===== config.mk =====
export PLATFORM = asap7
export DESIGN_NAME = vga_rgb_gen_flat
export DESIGN_NICKNAME = d
export VERILOG_FILES = /design/src/rtl/vga_rgb_gen_if.sv /design/src/rtl/vga_rgb_gen.sv /design/src/flat_wrapper.sv
export SDC_FILE = /design/constraint.sdc
export NUM_CORES = 1
export LEC_CHECK = 0
export ABC_AREA = 0
export BUFFER_PORTS_ARGS = -buffer_cell BUFx2_ASAP7_75t_R
export CORE_MARGIN = 1.5
export CORE_UTILIZATION = 55
export CORNER = TC
export CTS_BUF_LIST = BUFx4_ASAP7_75t_R
export CTS_CLUSTER_DIAMETER = 40
export CTS_CLUSTER_SIZE = 24
export DETAILED_ROUTE_END_ITERATION = 12
export PLACE_DENSITY = 0.85
export SYNTH_ARGS = -nofsm -noshare
export SYNTH_HDL_FRONTEND = slang
export SYNTH_SLANG_ARGS = --single-unit

===== constraint.sdc =====
# times in ps, capacitances in fF
create_clock -name clk -period 617 [get_ports clk]
set_input_delay 0 -clock clk [delete_from_list [all_inputs] [get_ports clk]]
set_output_delay 0 -clock clk [all_outputs]
set_load 0.5 [all_outputs]

===== src/rtl/vga_rgb_gen_if.sv =====
`default_nettype none
// ============================================================================
// Module   : vga_rgb_gen_if
// Purpose  : Pattern-select input and registered video outputs of vga_rgb_gen.
// Revision : 1.0 - initial release
// ============================================================================
interface vga_rgb_gen_if;
    logic [1:0] mode;
    logic       hsync;
    logic       vsync;
    logic       visible;
    logic [9:0] hpos;
    logic [9:0] vpos;
    logic [7:0] frame;
    logic [7:0] dr;
    logic [7:0] dg;
    logic [7:0] db;

    modport master (
        input  mode,
        output hsync, vsync, visible, hpos, vpos, frame, dr, dg, db
    );

    modport slave (
        output mode,
        input  hsync, vsync, visible, hpos, vpos, frame, dr, dg, db
    );
endinterface
`default_nettype wire


===== src/rtl/vga_rgb_gen.sv =====
`default_nettype none
// ============================================================================
// Module   : vga_rgb_gen
// Purpose  : 640x480@60 VGA timing and test-pattern source for the RGB strip.
// Revision : 1.0 - initial release
// ============================================================================
module vga_rgb_gen #(
    parameter int H_VIS  = 640,
    parameter int H_FP   = 16,
    parameter int H_SYNC = 96,
    parameter int H_BP   = 48,
    parameter int V_VIS  = 480,
    parameter int V_FP   = 10,
    parameter int V_SYNC = 2,
    parameter int V_BP   = 33
) (
    input  logic          clk,
    input  logic          reset,
    vga_rgb_gen_if.master vga
);

    localparam logic [9:0] c_h_vis   = 10'(H_VIS);
    localparam logic [9:0] c_hs_beg  = 10'(H_VIS + H_FP);
    localparam logic [9:0] c_hs_end  = 10'(H_VIS + H_FP + H_SYNC);
    localparam logic [9:0] c_h_last  = 10'(H_VIS + H_FP + H_SYNC + H_BP - 1);
    localparam logic [9:0] c_v_vis   = 10'(V_VIS);
    localparam logic [9:0] c_vs_beg  = 10'(V_VIS + V_FP);
    localparam logic [9:0] c_vs_end  = 10'(V_VIS + V_FP + V_SYNC);
    localparam logic [9:0] c_v_last  = 10'(V_VIS + V_FP + V_SYNC + V_BP - 1);

    logic [9:0] r_h;
    logic [9:0] r_v;
    logic [7:0] r_frame_cnt;
    logic [1:0] r_mode;

    logic       r_hsync;
    logic       r_vsync;
    logic       r_visible;
    logic [9:0] r_hpos;
    logic [9:0] r_vpos;
    logic [7:0] r_frame;
    logic [7:0] r_dr;
    logic [7:0] r_dg;
    logic [7:0] r_db;

    logic       w_frame_start;
    logic [1:0] w_mode;
    logic       w_h_end;
    logic       w_v_end;
    logic       w_visible;
    logic       w_hsync;
    logic       w_vsync;
    logic [2:0] w_bar;
    logic [7:0] w_checker;
    logic [7:0] w_r;
    logic [7:0] w_g;
    logic [7:0] w_b;

    always_comb begin
        w_frame_start = (r_h == 10'd0) && (r_v == 10'd0);
        // The mode sampled at frame start already applies to pixel (0,0).
        w_mode        = w_frame_start ? vga.mode : r_mode;
        w_h_end       = (r_h == c_h_last);
        w_v_end       = (r_v == c_v_last);
        w_visible     = (r_h < c_h_vis) && (r_v < c_v_vis);
        w_hsync       = !((r_h >= c_hs_beg) && (r_h < c_hs_end));
        w_vsync       = !((r_v >= c_vs_beg) && (r_v < c_vs_end));
        w_bar         = r_h[8:6];
        w_checker     = (r_h[5] ^ r_v[5]) ? 8'hFF : 8'h00;
        w_r           = 8'h00;
        w_g           = 8'h00;
        w_b           = 8'h00;
        if (w_visible) begin
            case (w_mode)
                2'd0: begin
                    w_r = {8{w_bar[2]}};
                    w_g = {8{w_bar[1]}};
                    w_b = {8{w_bar[0]}};
                end
                2'd1: begin
                    w_r = r_h[7:0];
                    w_g = r_v[7:0];
                    w_b = r_frame_cnt;
                end
                2'd2: begin
                    w_r = w_checker;
                    w_g = w_checker;
                    w_b = w_checker;
                end
                default: begin
                    w_r = r_h[7:0] ^ r_v[7:0];
                    w_g = r_h[7:0] ^ r_frame_cnt;
                    w_b = r_v[7:0] + r_frame_cnt;
                end
            endcase
        end
    end

    always_ff @(posedge clk) begin
        if (reset) begin
            r_h         <= 10'd0;
            r_v         <= 10'd0;
            r_frame_cnt <= 8'd0;
            r_mode      <= 2'd0;
        end else begin
            r_mode <= w_mode;
            if (w_h_end) begin
                r_h <= 10'd0;
                if (w_v_end) begin
                    r_v         <= 10'd0;
                    r_frame_cnt <= r_frame_cnt + 8'd1;
                end else begin
                    r_v <= r_v + 10'd1;
                end
            end else begin
                r_h <= r_h + 10'd1;
            end
        end
    end

    // Single output stage: sync, position and colour all leave on the same edge.
    always_ff @(posedge clk) begin
        if (reset) begin
            r_hsync   <= 1'b1;
            r_vsync   <= 1'b1;
            r_visible <= 1'b0;
            r_hpos    <= 10'd0;
            r_vpos    <= 10'd0;
            r_frame   <= 8'd0;
            r_dr      <= 8'd0;
            r_dg      <= 8'd0;
            r_db      <= 8'd0;
        end else begin
            r_hsync   <= w_hsync;
            r_vsync   <= w_vsync;
            r_visible <= w_visible;
            r_hpos    <= r_h;
            r_vpos    <= r_v;
            r_frame   <= r_frame_cnt;
            r_dr      <= w_r;
            r_dg      <= w_g;
            r_db      <= w_b;
        end
    end

    assign vga.hsync   = r_hsync;
    assign vga.vsync   = r_vsync;
    assign vga.visible = r_visible;
    assign vga.hpos    = r_hpos;
    assign vga.vpos    = r_vpos;
    assign vga.frame   = r_frame;
    assign vga.dr      = r_dr;
    assign vga.dg      = r_dg;
    assign vga.db      = r_db;

endmodule
`default_nettype wire


===== src/flat_wrapper.sv =====
// flat-port wrapper written by rule: the top's interface ports become plain ports
module vga_rgb_gen_flat 
#(
    parameter int H_VIS  = 640,
    parameter int H_FP   = 16,
    parameter int H_SYNC = 96,
    parameter int H_BP   = 48,
    parameter int V_VIS  = 480,
    parameter int V_FP   = 10,
    parameter int V_SYNC = 2,
    parameter int V_BP   = 33
)
  (clk, reset, vga_mode, vga_hsync, vga_vsync, vga_visible, vga_hpos, vga_vpos, vga_frame, vga_dr, vga_dg, vga_db);
  vga_rgb_gen_if vga_i ();
  input  logic clk;
  input  logic reset;
  input wire logic [$bits(vga_i.mode)-1:0] vga_mode;
  output wire logic [$bits(vga_i.hsync)-1:0] vga_hsync;
  output wire logic [$bits(vga_i.vsync)-1:0] vga_vsync;
  output wire logic [$bits(vga_i.visible)-1:0] vga_visible;
  output wire logic [$bits(vga_i.hpos)-1:0] vga_hpos;
  output wire logic [$bits(vga_i.vpos)-1:0] vga_vpos;
  output wire logic [$bits(vga_i.frame)-1:0] vga_frame;
  output wire logic [$bits(vga_i.dr)-1:0] vga_dr;
  output wire logic [$bits(vga_i.dg)-1:0] vga_dg;
  output wire logic [$bits(vga_i.db)-1:0] vga_db;
  assign vga_i.mode = vga_mode;
  assign vga_hsync = vga_i.hsync;
  assign vga_vsync = vga_i.vsync;
  assign vga_visible = vga_i.visible;
  assign vga_hpos = vga_i.hpos;
  assign vga_vpos = vga_i.vpos;
  assign vga_frame = vga_i.frame;
  assign vga_dr = vga_i.dr;
  assign vga_dg = vga_i.dg;
  assign vga_db = vga_i.db;
  vga_rgb_gen #(.H_VIS(H_VIS), .H_FP(H_FP), .H_SYNC(H_SYNC), .H_BP(H_BP), .V_VIS(V_VIS), .V_FP(V_FP), .V_SYNC(V_SYNC), .V_BP(V_BP)) u_core (.clk(clk), .reset(reset), .vga(vga_i));
endmodule

==> results of run 1 <==
[cell type report]
cell class              instances  area, µm²
multi-input cells             239       27.6
fillers                       527       39.2
clock inverters                 6      0.467
inverters                      68       2.97
repair buffers                 63       4.74
well taps                      74       2.16
flip-flops and latches         85       24.8
clock buffers                  10       1.02
[flip-flops by register name, summed over array words and instances, names as in the netlist]
name	count
u_core.r_v	10
u_core.vga.dg	8
u_core.vga.hpos	10
u_core.vga.db	8
u_core.r_mode	2
u_core.vga.visible	1
u_core.vga.vpos	10
u_core.vga.dr	8
u_core.r_h	10
u_core.vga.vsync	1
u_core.vga.frame	8
u_core.vga.hsync	1
u_core.r_frame_cnt	8
[power by group through the flow]
stage | Combinational, µW | Sequential, µW | Clock (µW)
finish | 32.7 | 171 | 88.8
CTS | 32.6 | 171 | 89.5
floorplan | 29.2 | 176 | 0
global route | 34.2 | 171 | 94.3
global placement | 31.7 | 178 | 0
detailed placement | 32.4 | 178 | 0
[cell usage after synthesis (all sizes together) (12+ instances only)]
| cell | instances | area, µm² |
|---|---|---|
| NOR2 | 34 | 2.97 |
| XNOR2 | 23 | 3.69 |
| DFFHQN | 85 | 24.8 |
| BUF | 44 | 3.38 |
| XOR2 | 15 | 2.41 |
| AND3 | 20 | 1.79 |
| AND2 | 12 | 1.05 |
| INV | 68 | 2.97 |
| OA21 | 27 | 2.76 |
| OAI21 | 20 | 2.33 |
| OR3 | 14 | 1.22 |
[cell families after synthesis]
| logic type | share of synthesized area, % |
|---|---|
| buffers and inverters | 10.8 |
| and+or+nand+nor | 17.4 |
| adders and majority gates | 2.48 |
| AOI/OAI and AO/OA | 16.8 |
| xor gates and xnor gates | 10.4 |
| DFF | 42.2 |
[worst max-delay path: stages (launching register included)]
cell and delay, ps:
DFFHQNx1_ASAP7_75t_R 88, OR5x1_ASAP7_75t_R 68, OR4x1_ASAP7_75t_R 59, OR5x1_ASAP7_75t_R 68, OR4x1_ASAP7_75t_R 75, XOR2x2_ASAP7_75t_R 48
AND2x2_ASAP7_75t_R 19
[routing by layer]
layer / up-vias / GRT usage, % / wire, µm
M3: 226 / 12.9 / 473
M5: 0 / 2.07 / 26
M6: 0 / 0 / 0
M7: - / 0 / 0
M4: 35 / 2.71 / 105
M1: 1448 / - / -
M2: 1885 / 15.5 / 385
[per-stage QoR]
step                setup slack [ps]  utilization [%]  power [µW]  hold WS (ps)
floorplan                        226                -         206          19.4
global placement                 187             60.0         209          40.1
detailed placement               180             60.3         210          41.1
CTS                              180             61.8         293          2.47
global route                     168             61.9         300          4.88
finish                           176             61.9         292          2.58
[repair_timing]
action | CTS | global route
hold endpoints to repair | 1 | 1
endpoints found under the setup margin | 0 | 0
hold buffers | 2 | 1
[path summary, 6_finish.rpt]
path | start | endpoint | slack, ps | cells past startpoint
setup / recovery | u_core.r_h[0]$_SDFF_PP0_ | u_core.r_frame_cnt[3]$_SDFFE_PP0P_ | 176 | 6
setup reg to reg | u_core.r_h[0]$_SDFF_PP0_ | u_core.r_frame_cnt[3]$_SDFFE_PP0P_ | 176 | 6
hold / removal | reset | u_core.vga.hpos[9]$_SDFF_PP0_ | 3 | 2
hold reg to reg | u_core.r_v[8]$_SDFFE_PP0P_ | u_core.vga.vpos[8]$_SDFF_PP0_ | 68 | 1
==> reports/metrics.yaml, run 1 <==
clk_path_buf_depth: 2
grt_pass1_wl_um: 1570
cts_tree: "done"
grt_remaining_overflow: 0
pin_count_of_the_biggest_net_entering_global_routing: 35
route.final.wire_length_um: 990
finalSetupViolations: 0
part_of_the_total_power_dissipated_in_sequential_elements_pct: 58.4
placement.cell_area_um2: 62.1
syn_inst: 436
layout.cells.most_common_list: "DFFHQNx1_ASAP7_75t_R (85), INVx1_ASAP7_75t_R (68), BUFx2_ASAP7_75t_R (61), NOR2x1_ASAP7_75t_R (34), OA21x2_ASAP7_75t_R (27)"
drc_errors: 0
maxClockFrequency_ghz: 2.27
number_of_standard_cells_in_the_final_layout_excluding_fillers: 545
ant_nets: 0
timing.critical_path.arrival_ps: 493
power.switching_uw: 75.9
maxSlewHeadroom_pct: 40.5
place.port_buffers: 58
core-area_um2: 103
die-area_um2: 178
cts.reportedPaths.clkPinSlew_ps: 26
syn_to_final_growth_pct: 8.51
vias: 3594
timing.final.max_slew_violations: 0
final.setup.tns_ps: 0
grtUsageTotal_pct: 6.78
clock_tree.htree_level_count: 3
worst_setup_path_start_kind: "flop"
cts_inserted_buffers: 9
ir_worst_vdd_mv: 2.22
cts.repair_timing.setup_buffer_count: 0
p_int_uw: 216
num_rows: 37
pin_count: 59
drt_pass_1_iters: 3
result_of_the_run: "completed"
die-height_um: 13.3
p_sw_share_pct: 26.0
post_synth.cell_area_avg_um2: 0.135
initial_core_util_pct: 57.1
clock_tree.root_cell: "BUFx4_ASAP7_75t_R"
ctsResizeCount: 0
die_boundary_width_um: 13.3
clock_skew_ps: 4.84
gate_power_share_pct: 11.2
grt_setup_unrepaired: "no"
dp_wirelength_um: 724
power_frac_clock_pct: 30.4
synth_nets: 442
cts_num_sinks: 85
finish.net_count: 472
clk_latency_ps: 65
setup.worst_path.end_class: "flop"
asyncSetResetFlopFracSynth_pct: 0
place.detailed.instances: 526
detail_route.iter0.violations: 99
synth_seq_cells: 85
maxCapViolations: 0
critical_path_class: "reg2reg"
synth_cell_types: 28
finalHoldViolations: 0
syn-cell-area_um2: 58.8
ys_seq_area_share_pct: 42.2
final_layout_size_suffix_gt1_share_pct: 38.6
leak_uw: 0.0595
ys_warn_count: 1
most_common_cell_after_layout_fill_and_taps_aside: "DFFHQNx1_ASAP7_75t_R"
tightestPinTransition_ps: 190
routabilityCongestion: 0.557
post-route-min-period_ps: 441
via_count_of_the_first_global_routing_pass: 3291
finalCritPeriodShare_pct: 71.4
worstHoldPathType: "in2reg"
cp_data_required_time_ps: 669
diodes: 0
design_area_um2: 63.8
critPathMaxFanout: 10
synth_ff_type: "DFFHQNx1_ASAP7_75t_R"
drt-vias-per-instance: 6.59
power.density_nw_per_um2: 4580
wl_per_cell_um: 1.82
Power figures use the tool's default switching activity.
==> run 2, diff against run 1 <==
==> constraint.sdc (replaced) <==
# times in ps, capacitances in fF
create_clock -name clk -period 410 [get_ports clk]
set_input_delay 0 -clock clk [delete_from_list [all_inputs] [get_ports clk]]
set_output_delay 0 -clock clk [all_outputs]
set_load 0.5 [all_outputs]
==> reports/metrics.yaml, run 2 (synthesis gave the netlist of run 1 again) <==
critical-path-max-stage-delay_ps: 74  # -14 ps
routabilityCongestion: 0.560  # +0.50%
most_common_cell_after_layout_fill_and_taps_aside: "DFFHQNx1_ASAP7_75t_R"
post-route-min-period_ps: 387  # -54.1 ps
core-area_um2: 103  # unchanged
grt_setup_unrepaired: "no"
cts_inserted_buffers: 9  # unchanged
power.density_nw_per_um2: 6670  # +45%
maxClockFrequency_ghz: 2.59  # +14%
crit_path_top_delay_cell: "OR4x1_ASAP7_75t_R"
worst_hold_margin_ps: -1.03  # -3.61 ps
r2r.worst_path.cells: 6  # unchanged
maxSlewHeadroom_pct: 52.9  # +12 points
setup.worst_path.end_class: "flop"
timing.critical_path.from: "u_core.r_h[4]$_SDFF_PP0_"
seq_area_um2: 24.8  # unchanged
drc_errors: 0  # unchanged
critical_path.top_delay_family: "simple AND/OR/NAND/NOR gates"
grtUsageTotal_pct: 6.94  # +0.16 points
route.final.wire_length_um: 993  # +0.30%
violations: "negative hold slack"
syn_to_final_growth_pct: 11.4
clock_tree.htree_level_count: 3  # unchanged
cts_tree: "done"
cp_data_required_time_ps: 461  # -208 ps
die-height_um: 13.3  # unchanged
worstHoldPathType: "in2reg"
drt-vias-per-instance: 6.41  # -2.7%
finalSetupViolations: 0  # unchanged
initial_core_util_pct: 57.1  # unchanged
final.setup.tns_ps: 0  # unchanged
crit_buf_inv: 0  # unchanged
diodes: 0  # unchanged
ant_nets: 0  # unchanged
pin_count: 59  # unchanged
final_layout_size_suffix_gt1_share_pct: 41.1  # +2.5 points
worst-path-stages: 6  # unchanged
ir_worst_vdd_mv: 2.43  # +9.6%
die_boundary_width_um: 13.3  # unchanged
number_of_standard_cells_in_the_final_layout_excluding_fillers: 565  # +3.7%
finalCritPeriodShare_pct: 94.3  # +23 points
pin_count_of_the_biggest_net_entering_global_routing: 34  # -2.9%
layout.cells.most_common_list: "DFFHQNx1_ASAP7_75t_R (85), INVx1_ASAP7_75t_R (68), BUFx2_ASAP7_75t_R (60), NOR2x1_ASAP7_75t_R (34), OA21x2_ASAP7_75t_R (27)"
tightestPinTransition_ps: 151  # -39.8 ps
finish.net_count: 493  # +4.4%
critPathCapture: "u_core.r_frame_cnt[3]$_SDFFE_PP0P_"
r2r-start: "u_core.r_h[4]$_SDFF_PP0_"
cts_num_sinks: 85  # unchanged
grt_pass1_wl_um: 1610  # +3.0%
via_count_of_the_first_global_routing_pass: 3450  # +4.8%
die-area_um2: 178  # unchanged
timing.critical_path.cells: "OR5x1 > OR4x1 > OR5x1 > OR4x1 > XOR2x2 > AND2x2"
maxCapViolations: 0  # unchanged
clk_latency_ps: 64  # about the same
critPathMaxFanout: 10  # unchanged
clock_tree.root_cell: "BUFx4_ASAP7_75t_R"
place.detailed.instances: 548  # +4.2%
placement.cell_area_um2: 63.9  # +3.0%
critical_path_class: "reg2reg"
num_rows: 37  # unchanged
multi_input_comb_area_um2: 27.6  # unchanged
leak_uw: 0.0633  # +6.4%
filler_cell_count: 512  # -2.8%
result_of_the_run: "finished with violations"
clock_skew_ps: 5.15  # +0.311 ps
wl_per_cell_um: 1.76  # -3.2%
dp_wirelength_um: 758  # +4.7%
vias: 3624  # +0.83%
cts.repair_timing.setup_buffer_count: 0  # unchanged
finalHoldViolations: 1  # +1
design_area_um2: 65.5  # +2.6%
clk_path_buf_depth: 2  # unchanged
worst_setup_path_start_kind: "flop"
timing.final.max_slew_violations: 0  # unchanged
detail_route.iter0.violations: 97  # -2.0%
cts.reportedPaths.clkPinSlew_ps: 27  # about the same
regToRegEndpoint: "u_core.r_frame_cnt[3]$_SDFFE_PP0P_"
reg2reg_slack_ps: 23  # -153 ps
drt_pass_1_iters: 4  # +1
timing.critical_path.arrival_ps: 438  # -55 ps
place.port_buffers: 58  # unchanged
grt_remaining_overflow: 0  # unchanged
-- run 2: cell count changes in the layout (fill, tap and decap cells not counted) --
cell | before | now
BUFx2_ASAP7_75t_R | 61 | 60
BUFx6f_ASAP7_75t_R | 2 | 1
INVx5_ASAP7_75t_R | 1 | 0
INVx2_ASAP7_75t_R | 2 | 1
BUFx3_ASAP7_75t_R | 0 | 23
INVx3_ASAP7_75t_R | 1 | 4
INVx4_ASAP7_75t_R | 2 | 0
-- run 2: how the worst min path moves through the flow --
stage	start	endpoint	slack (ps)	cells past startpoint
after floorplan	vga_mode[1]	u_core.r_mode[1]$_SDFF_PP0_	19	1
after global placement	vga_mode[1]	u_core.r_mode[1]$_SDFF_PP0_	40	2
after detailed placement	vga_mode[1]	u_core.r_mode[1]$_SDFF_PP0_	42	2
after CTS	reset	u_core.vga.hpos[1]$_SDFF_PP0_	2	3
after global routing	reset	u_core.vga.hpos[7]$_SDFF_PP0_	2	3
final	reset	u_core.vga.hpos[7]$_SDFF_PP0_	-1	3
-- run 2: what timing repair did --
| item | CTS | global route |
|---|---|---|
| setup endpoints to repair | 0 | 0 |
| hold endpoints to repair | 1 | 0 |
| resized for setup | 0 | 0 |
| hold buffers | 2 | 0 |
-- run 2: area by class of cell --
type / instances / share of cell area, %
clock buffer: 10 / 1.56
clock inverter: 5 / 0.535
inverter: 68 / 4.54
multi-input combinational: 239 / 42.2
sequential: 85 / 37.9
tap: 74 / 3.30
timing repair buffer: 84 / 9.98
-- run 2: through the flow --
step	setup WS, ps	utilization [%]	power [µW]	hold slack [ps]
2_1_floorplan	19.2	-	309	19.4
3_3_place_gp	30.0	62.1	317	40.2
3_5_place_dp	26.4	62.1	318	41.7
4_1_cts	25.3	63.5	438	1.70
5_1_grt	16.3	63.5	447	1.57
6_report	23.3	63.5	436	-1.03
-- run 2: where the power goes --
part           internal [µW]  total [µW]  switching [µW]  leakage, µW
combinational           24.4        52.2            27.8       0.0430
sequential               253         255            2.75       0.0187
clock                   48.5         129            80.3      0.00155
-- run 2: worst reg2reg max path, stage by stage (launching register included) --
cell	delay [ps]
DFFHQNx1_ASAP7_75t_R	56
OR5x1_ASAP7_75t_R	64
OR4x1_ASAP7_75t_R	47
OR5x1_ASAP7_75t_R	64
OR4x1_ASAP7_75t_R	75
XOR2x2_ASAP7_75t_R	49
AND2x2_ASAP7_75t_R	19
-- run 2: routing by layer --
layer,vias to the layer above,GRT usage (%),wire length [µm]
M6,0,0,0
M4,33,2.57,94
M3,180,14.2,487
M7,-,0,0
M1,1489,-,-
M2,1922,15.2,389
M5,0,1.69,21
==> run 3, diff against run 2 <==
--- a/config.mk
+++ b/config.mk
@@ -15,6 +15,7 @@
 export CTS_CLUSTER_SIZE = 24
 export DETAILED_ROUTE_END_ITERATION = 12
 export PLACE_DENSITY = 0.85
+export SETUP_SLACK_MARGIN = 50.0
 export SYNTH_ARGS = -nofsm -noshare
 export SYNTH_HDL_FRONTEND = slang
 export SYNTH_SLANG_ARGS = --single-unit
==> reports/metrics.yaml, run 3 (synthesis gave the netlist of run 1 again) <==
m2Wirelength_um: 370  # -4.9%
ant_nets: 0  # unchanged
critical_path_class: "reg2reg"
p_total_uw: 443  # +1.6%
initial_core_util_pct: 57.1  # unchanged
drt_pass_1_iters: 3  # -1
maxClockFrequency_ghz: 2.80  # +8.2%
post-route-min-period_ps: 357  # -29.5 ps
maxSlewHeadroom_pct: 53.8  # +0.84 points
pin_count_of_the_biggest_net_entering_global_routing: 33  # -2.9%
die-height_um: 13.3  # unchanged
total_m3_wirelength_after_detailed_routing_um: 496  # +1.8%
detail_route.iter0.violations: 46  # -53%
final.setup.tns_ps: 0  # unchanged
grt_setup_unrepaired: "yes"
worstHoldPathType: "in2reg"
regToRegEndpoint: "u_core.r_frame_cnt[3]$_SDFFE_PP0P_"
final_layout_size_suffix_gt1_share_pct: 42.7  # +1.6 points
setup.worst_path.end_class: "flop"
route.final.wire_length_um: 1030  # +3.4%
maxCapViolations: 0  # unchanged
cpMostUsedCell: "OR5x1_ASAP7_75t_R"
most_common_cell_after_layout_fill_and_taps_aside: "DFFHQNx1_ASAP7_75t_R"
diodes: 0  # unchanged
clock_tree.root_cell: "BUFx4_ASAP7_75t_R"
power.density_nw_per_um2: 6660  # about the same
syn_to_final_growth_pct: 13.2
die-area_um2: 178  # unchanged
worst_setup_path_start_kind: "flop"
timing.critical_path.arrival_ps: 410  # -28 ps
result_of_the_run: "finished with violations"
critical_path.top_delay_family: "simple AND/OR/NAND/NOR gates"
critPathCapture: "u_core.r_frame_cnt[3]$_SDFFE_PP0P_"
reg2reg_slack_ps: 53  # +29 ps
cts_inserted_buffers: 9  # unchanged
drc_errors: 0  # unchanged
cts_num_sinks: 85  # unchanged
tightestPinTransition_ps: 148  # -2.67 ps
clk_path_buf_depth: 2  # unchanged
via_count_of_the_first_global_routing_pass: 3554  # +3.0%
pin_count: 59  # unchanged
worst_hold_margin_ps: -0.778  # +0.252 ps
timing.final.max_slew_violations: 0  # unchanged
r2r.worst_path.cells: 6  # unchanged
finalHoldViolations: 2  # +1
place.detailed.instances: 553  # +0.91%
clock_tree.htree_level_count: 3  # unchanged
clock_skew_ps: 4.85  # -0.298 ps
critPathMaxFanout: 5  # -5
vias: 3795  # +4.7%
m3_capacity_usage_during_global_routing_pct: 14.5  # +0.30 points
grt_remaining_overflow: 0  # unchanged
critical-path-max-stage-delay_ps: 64  # -10 ps
finalSetupViolations: 0  # unchanged
global_route.usage.m2_pct: 15.2  # about the same
drt-vias-per-instance: 6.58  # +2.5%
wl_m4_um: 128  # +36%
ir_worst_vdd_mv: 2.53  # +4.2%
cts_tree: "done"
filler_cell_count: 491  # -4.1%
multi_input_comb_area_um2: 27.8  # +0.42%
r2r-start: "u_core.r_h[4]$_SDFF_PP0_"
timing.critical_path.cells: "OR5x1 > OR4x1 > OR5x1 > OR4x2 > XOR2x2 > AND2x2"
layout.cells.most_common_list: "DFFHQNx1_ASAP7_75t_R (85), INVx1_ASAP7_75t_R (67), BUFx2_ASAP7_75t_R (60), NOR2x1_ASAP7_75t_R (34), BUFx3_ASAP7_75t_R (34)"
cts.reportedPaths.clkPinSlew_ps: 27  # about the same
num_rows: 37  # unchanged
die_boundary_width_um: 13.3  # unchanged
crit_buf_inv: 0  # unchanged
crit_path_top_delay_cell: "OR5x1_ASAP7_75t_R"
gr-usage-m4_pct: 3.39  # +0.82 points
place.port_buffers: 58  # unchanged
core-area_um2: 103  # unchanged
wl_per_cell_um: 1.78  # +1.3%
clk_latency_ps: 65  # about the same
routabilityCongestion: 0.577  # +3.1%
finish.net_count: 504  # +2.2%
finalCritPeriodShare_pct: 87.1  # -7.2 points
violations: "negative hold slack"
grt-busiest-layer: "M2"
grtUsageTotal_pct: 7.22  # +0.28 points
seq_area_um2: 24.8  # unchanged
grt_pass1_wl_um: 1670  # +3.7%
dp_wirelength_um: 772  # +1.8%
number_of_standard_cells_in_the_final_layout_excluding_fillers: 577  # +2.1%
timing.critical_path.from: "u_core.r_h[4]$_SDFF_PP0_"
worst-path-stages: 6  # unchanged
cp_data_required_time_ps: 462  # about the same
leak_uw: 0.0654  # +3.4%
[run 3: cell types whose count changed in the layout (fill, tap and decap cells not counted)]
cell                change
INVx4_ASAP7_75t_R       +1
INVx5_ASAP7_75t_R       +1
BUFx6f_ASAP7_75t_R      -1
INVx2_ASAP7_75t_R       +1
INVx1_ASAP7_75t_R       -1
BUFx3_ASAP7_75t_R      +11
INVx3_ASAP7_75t_R       -1
OR4x2_ASAP7_75t_R       +1
[run 3: area by class of cell]
type | count | area share (%)
multi-input combinational | 240 | 41.7
sequential | 85 | 37.3
timing repair buffer | 94 | 11.0
inverter | 68 | 4.49
tap | 74 | 3.24
clock buffer | 10 | 1.53
clock inverter | 6 | 0.701
[run 3: through the flow]
step | worst slack, ps | util (%) | hold WS (ps) | area [µm²]
after global placement | 34.8 | 62.4 | 40.2 | 64.3
after detailed placement | 28.9 | 62.4 | 40.6 | 64.3
after floorplan | 24.0 | - | 19.4 | 58.9
final | 52.8 | 64.6 | -0.778 | 66.5
after global routing | 45.2 | 64.6 | 0.133 | 66.5
after CTS | 45.5 | 64.3 | 0.967 | 66.3
[run 3: worst min path at each step]
stage | from | to | slack (ps) | cells past startpoint
floorplan | vga_mode[1] | u_core.r_mode[1]$_SDFF_PP0_ | 19 | 1
global placement | vga_mode[1] | u_core.r_mode[1]$_SDFF_PP0_ | 40 | 2
detailed placement | vga_mode[1] | u_core.r_mode[1]$_SDFF_PP0_ | 41 | 2
CTS | reset | u_core.vga.hpos[9]$_SDFF_PP0_ | 1 | 3
global route | vga_mode[1] | u_core.r_mode[1]$_SDFF_PP0_ | 0.1 | 4
finish | reset | u_core.vga.hpos[9]$_SDFF_PP0_ | -0.8 | 3
[run 3: where the power goes]
| part | leakage [µW] | switching [µW] | internal, µW | total [µW] |
|---|---|---|---|---|
| Combinational | 0.0450 | 28.2 | 24.7 | 53.0 |
| Clock | 0.00171 | 84.8 | 50.1 | 135 |
| Sequential | 0.0187 | 2.72 | 253 | 255 |
| Total | 0.0654 | 116 | 327 | 443 |
[run 3: metal layers]
layer	vias to the layer above	share of wire, %
M5	0	3.1
M7	-	0
M3	236	48
M4	43	12
M2	2001	36
M6	0	0
M1	1515	-
[run 3: timing repair]
| action | 4_1_cts | 5_1_grt |
|---|---|---|
| resized for setup | 1 | 0 |
| gates cloned | 1 | 0 |
| endpoints found under the setup margin | 13 | 4 |
| endpoints found under the hold margin | 1 | 0 |
| hold buffers | 2 | 0 |
| pin swaps | 2 | 2 |
| setup buffers | 2 | 3 |
[run 3: worst register-to-register path: stages (launching register included)]
cell	delay, ps
DFFHQNx1_ASAP7_75t_R	57
OR5x1_ASAP7_75t_R	63
OR4x1_ASAP7_75t_R	44
OR5x1_ASAP7_75t_R	64
OR4x2_ASAP7_75t_R	60
XOR2x2_ASAP7_75t_R	39
AND2x2_ASAP7_75t_R	19
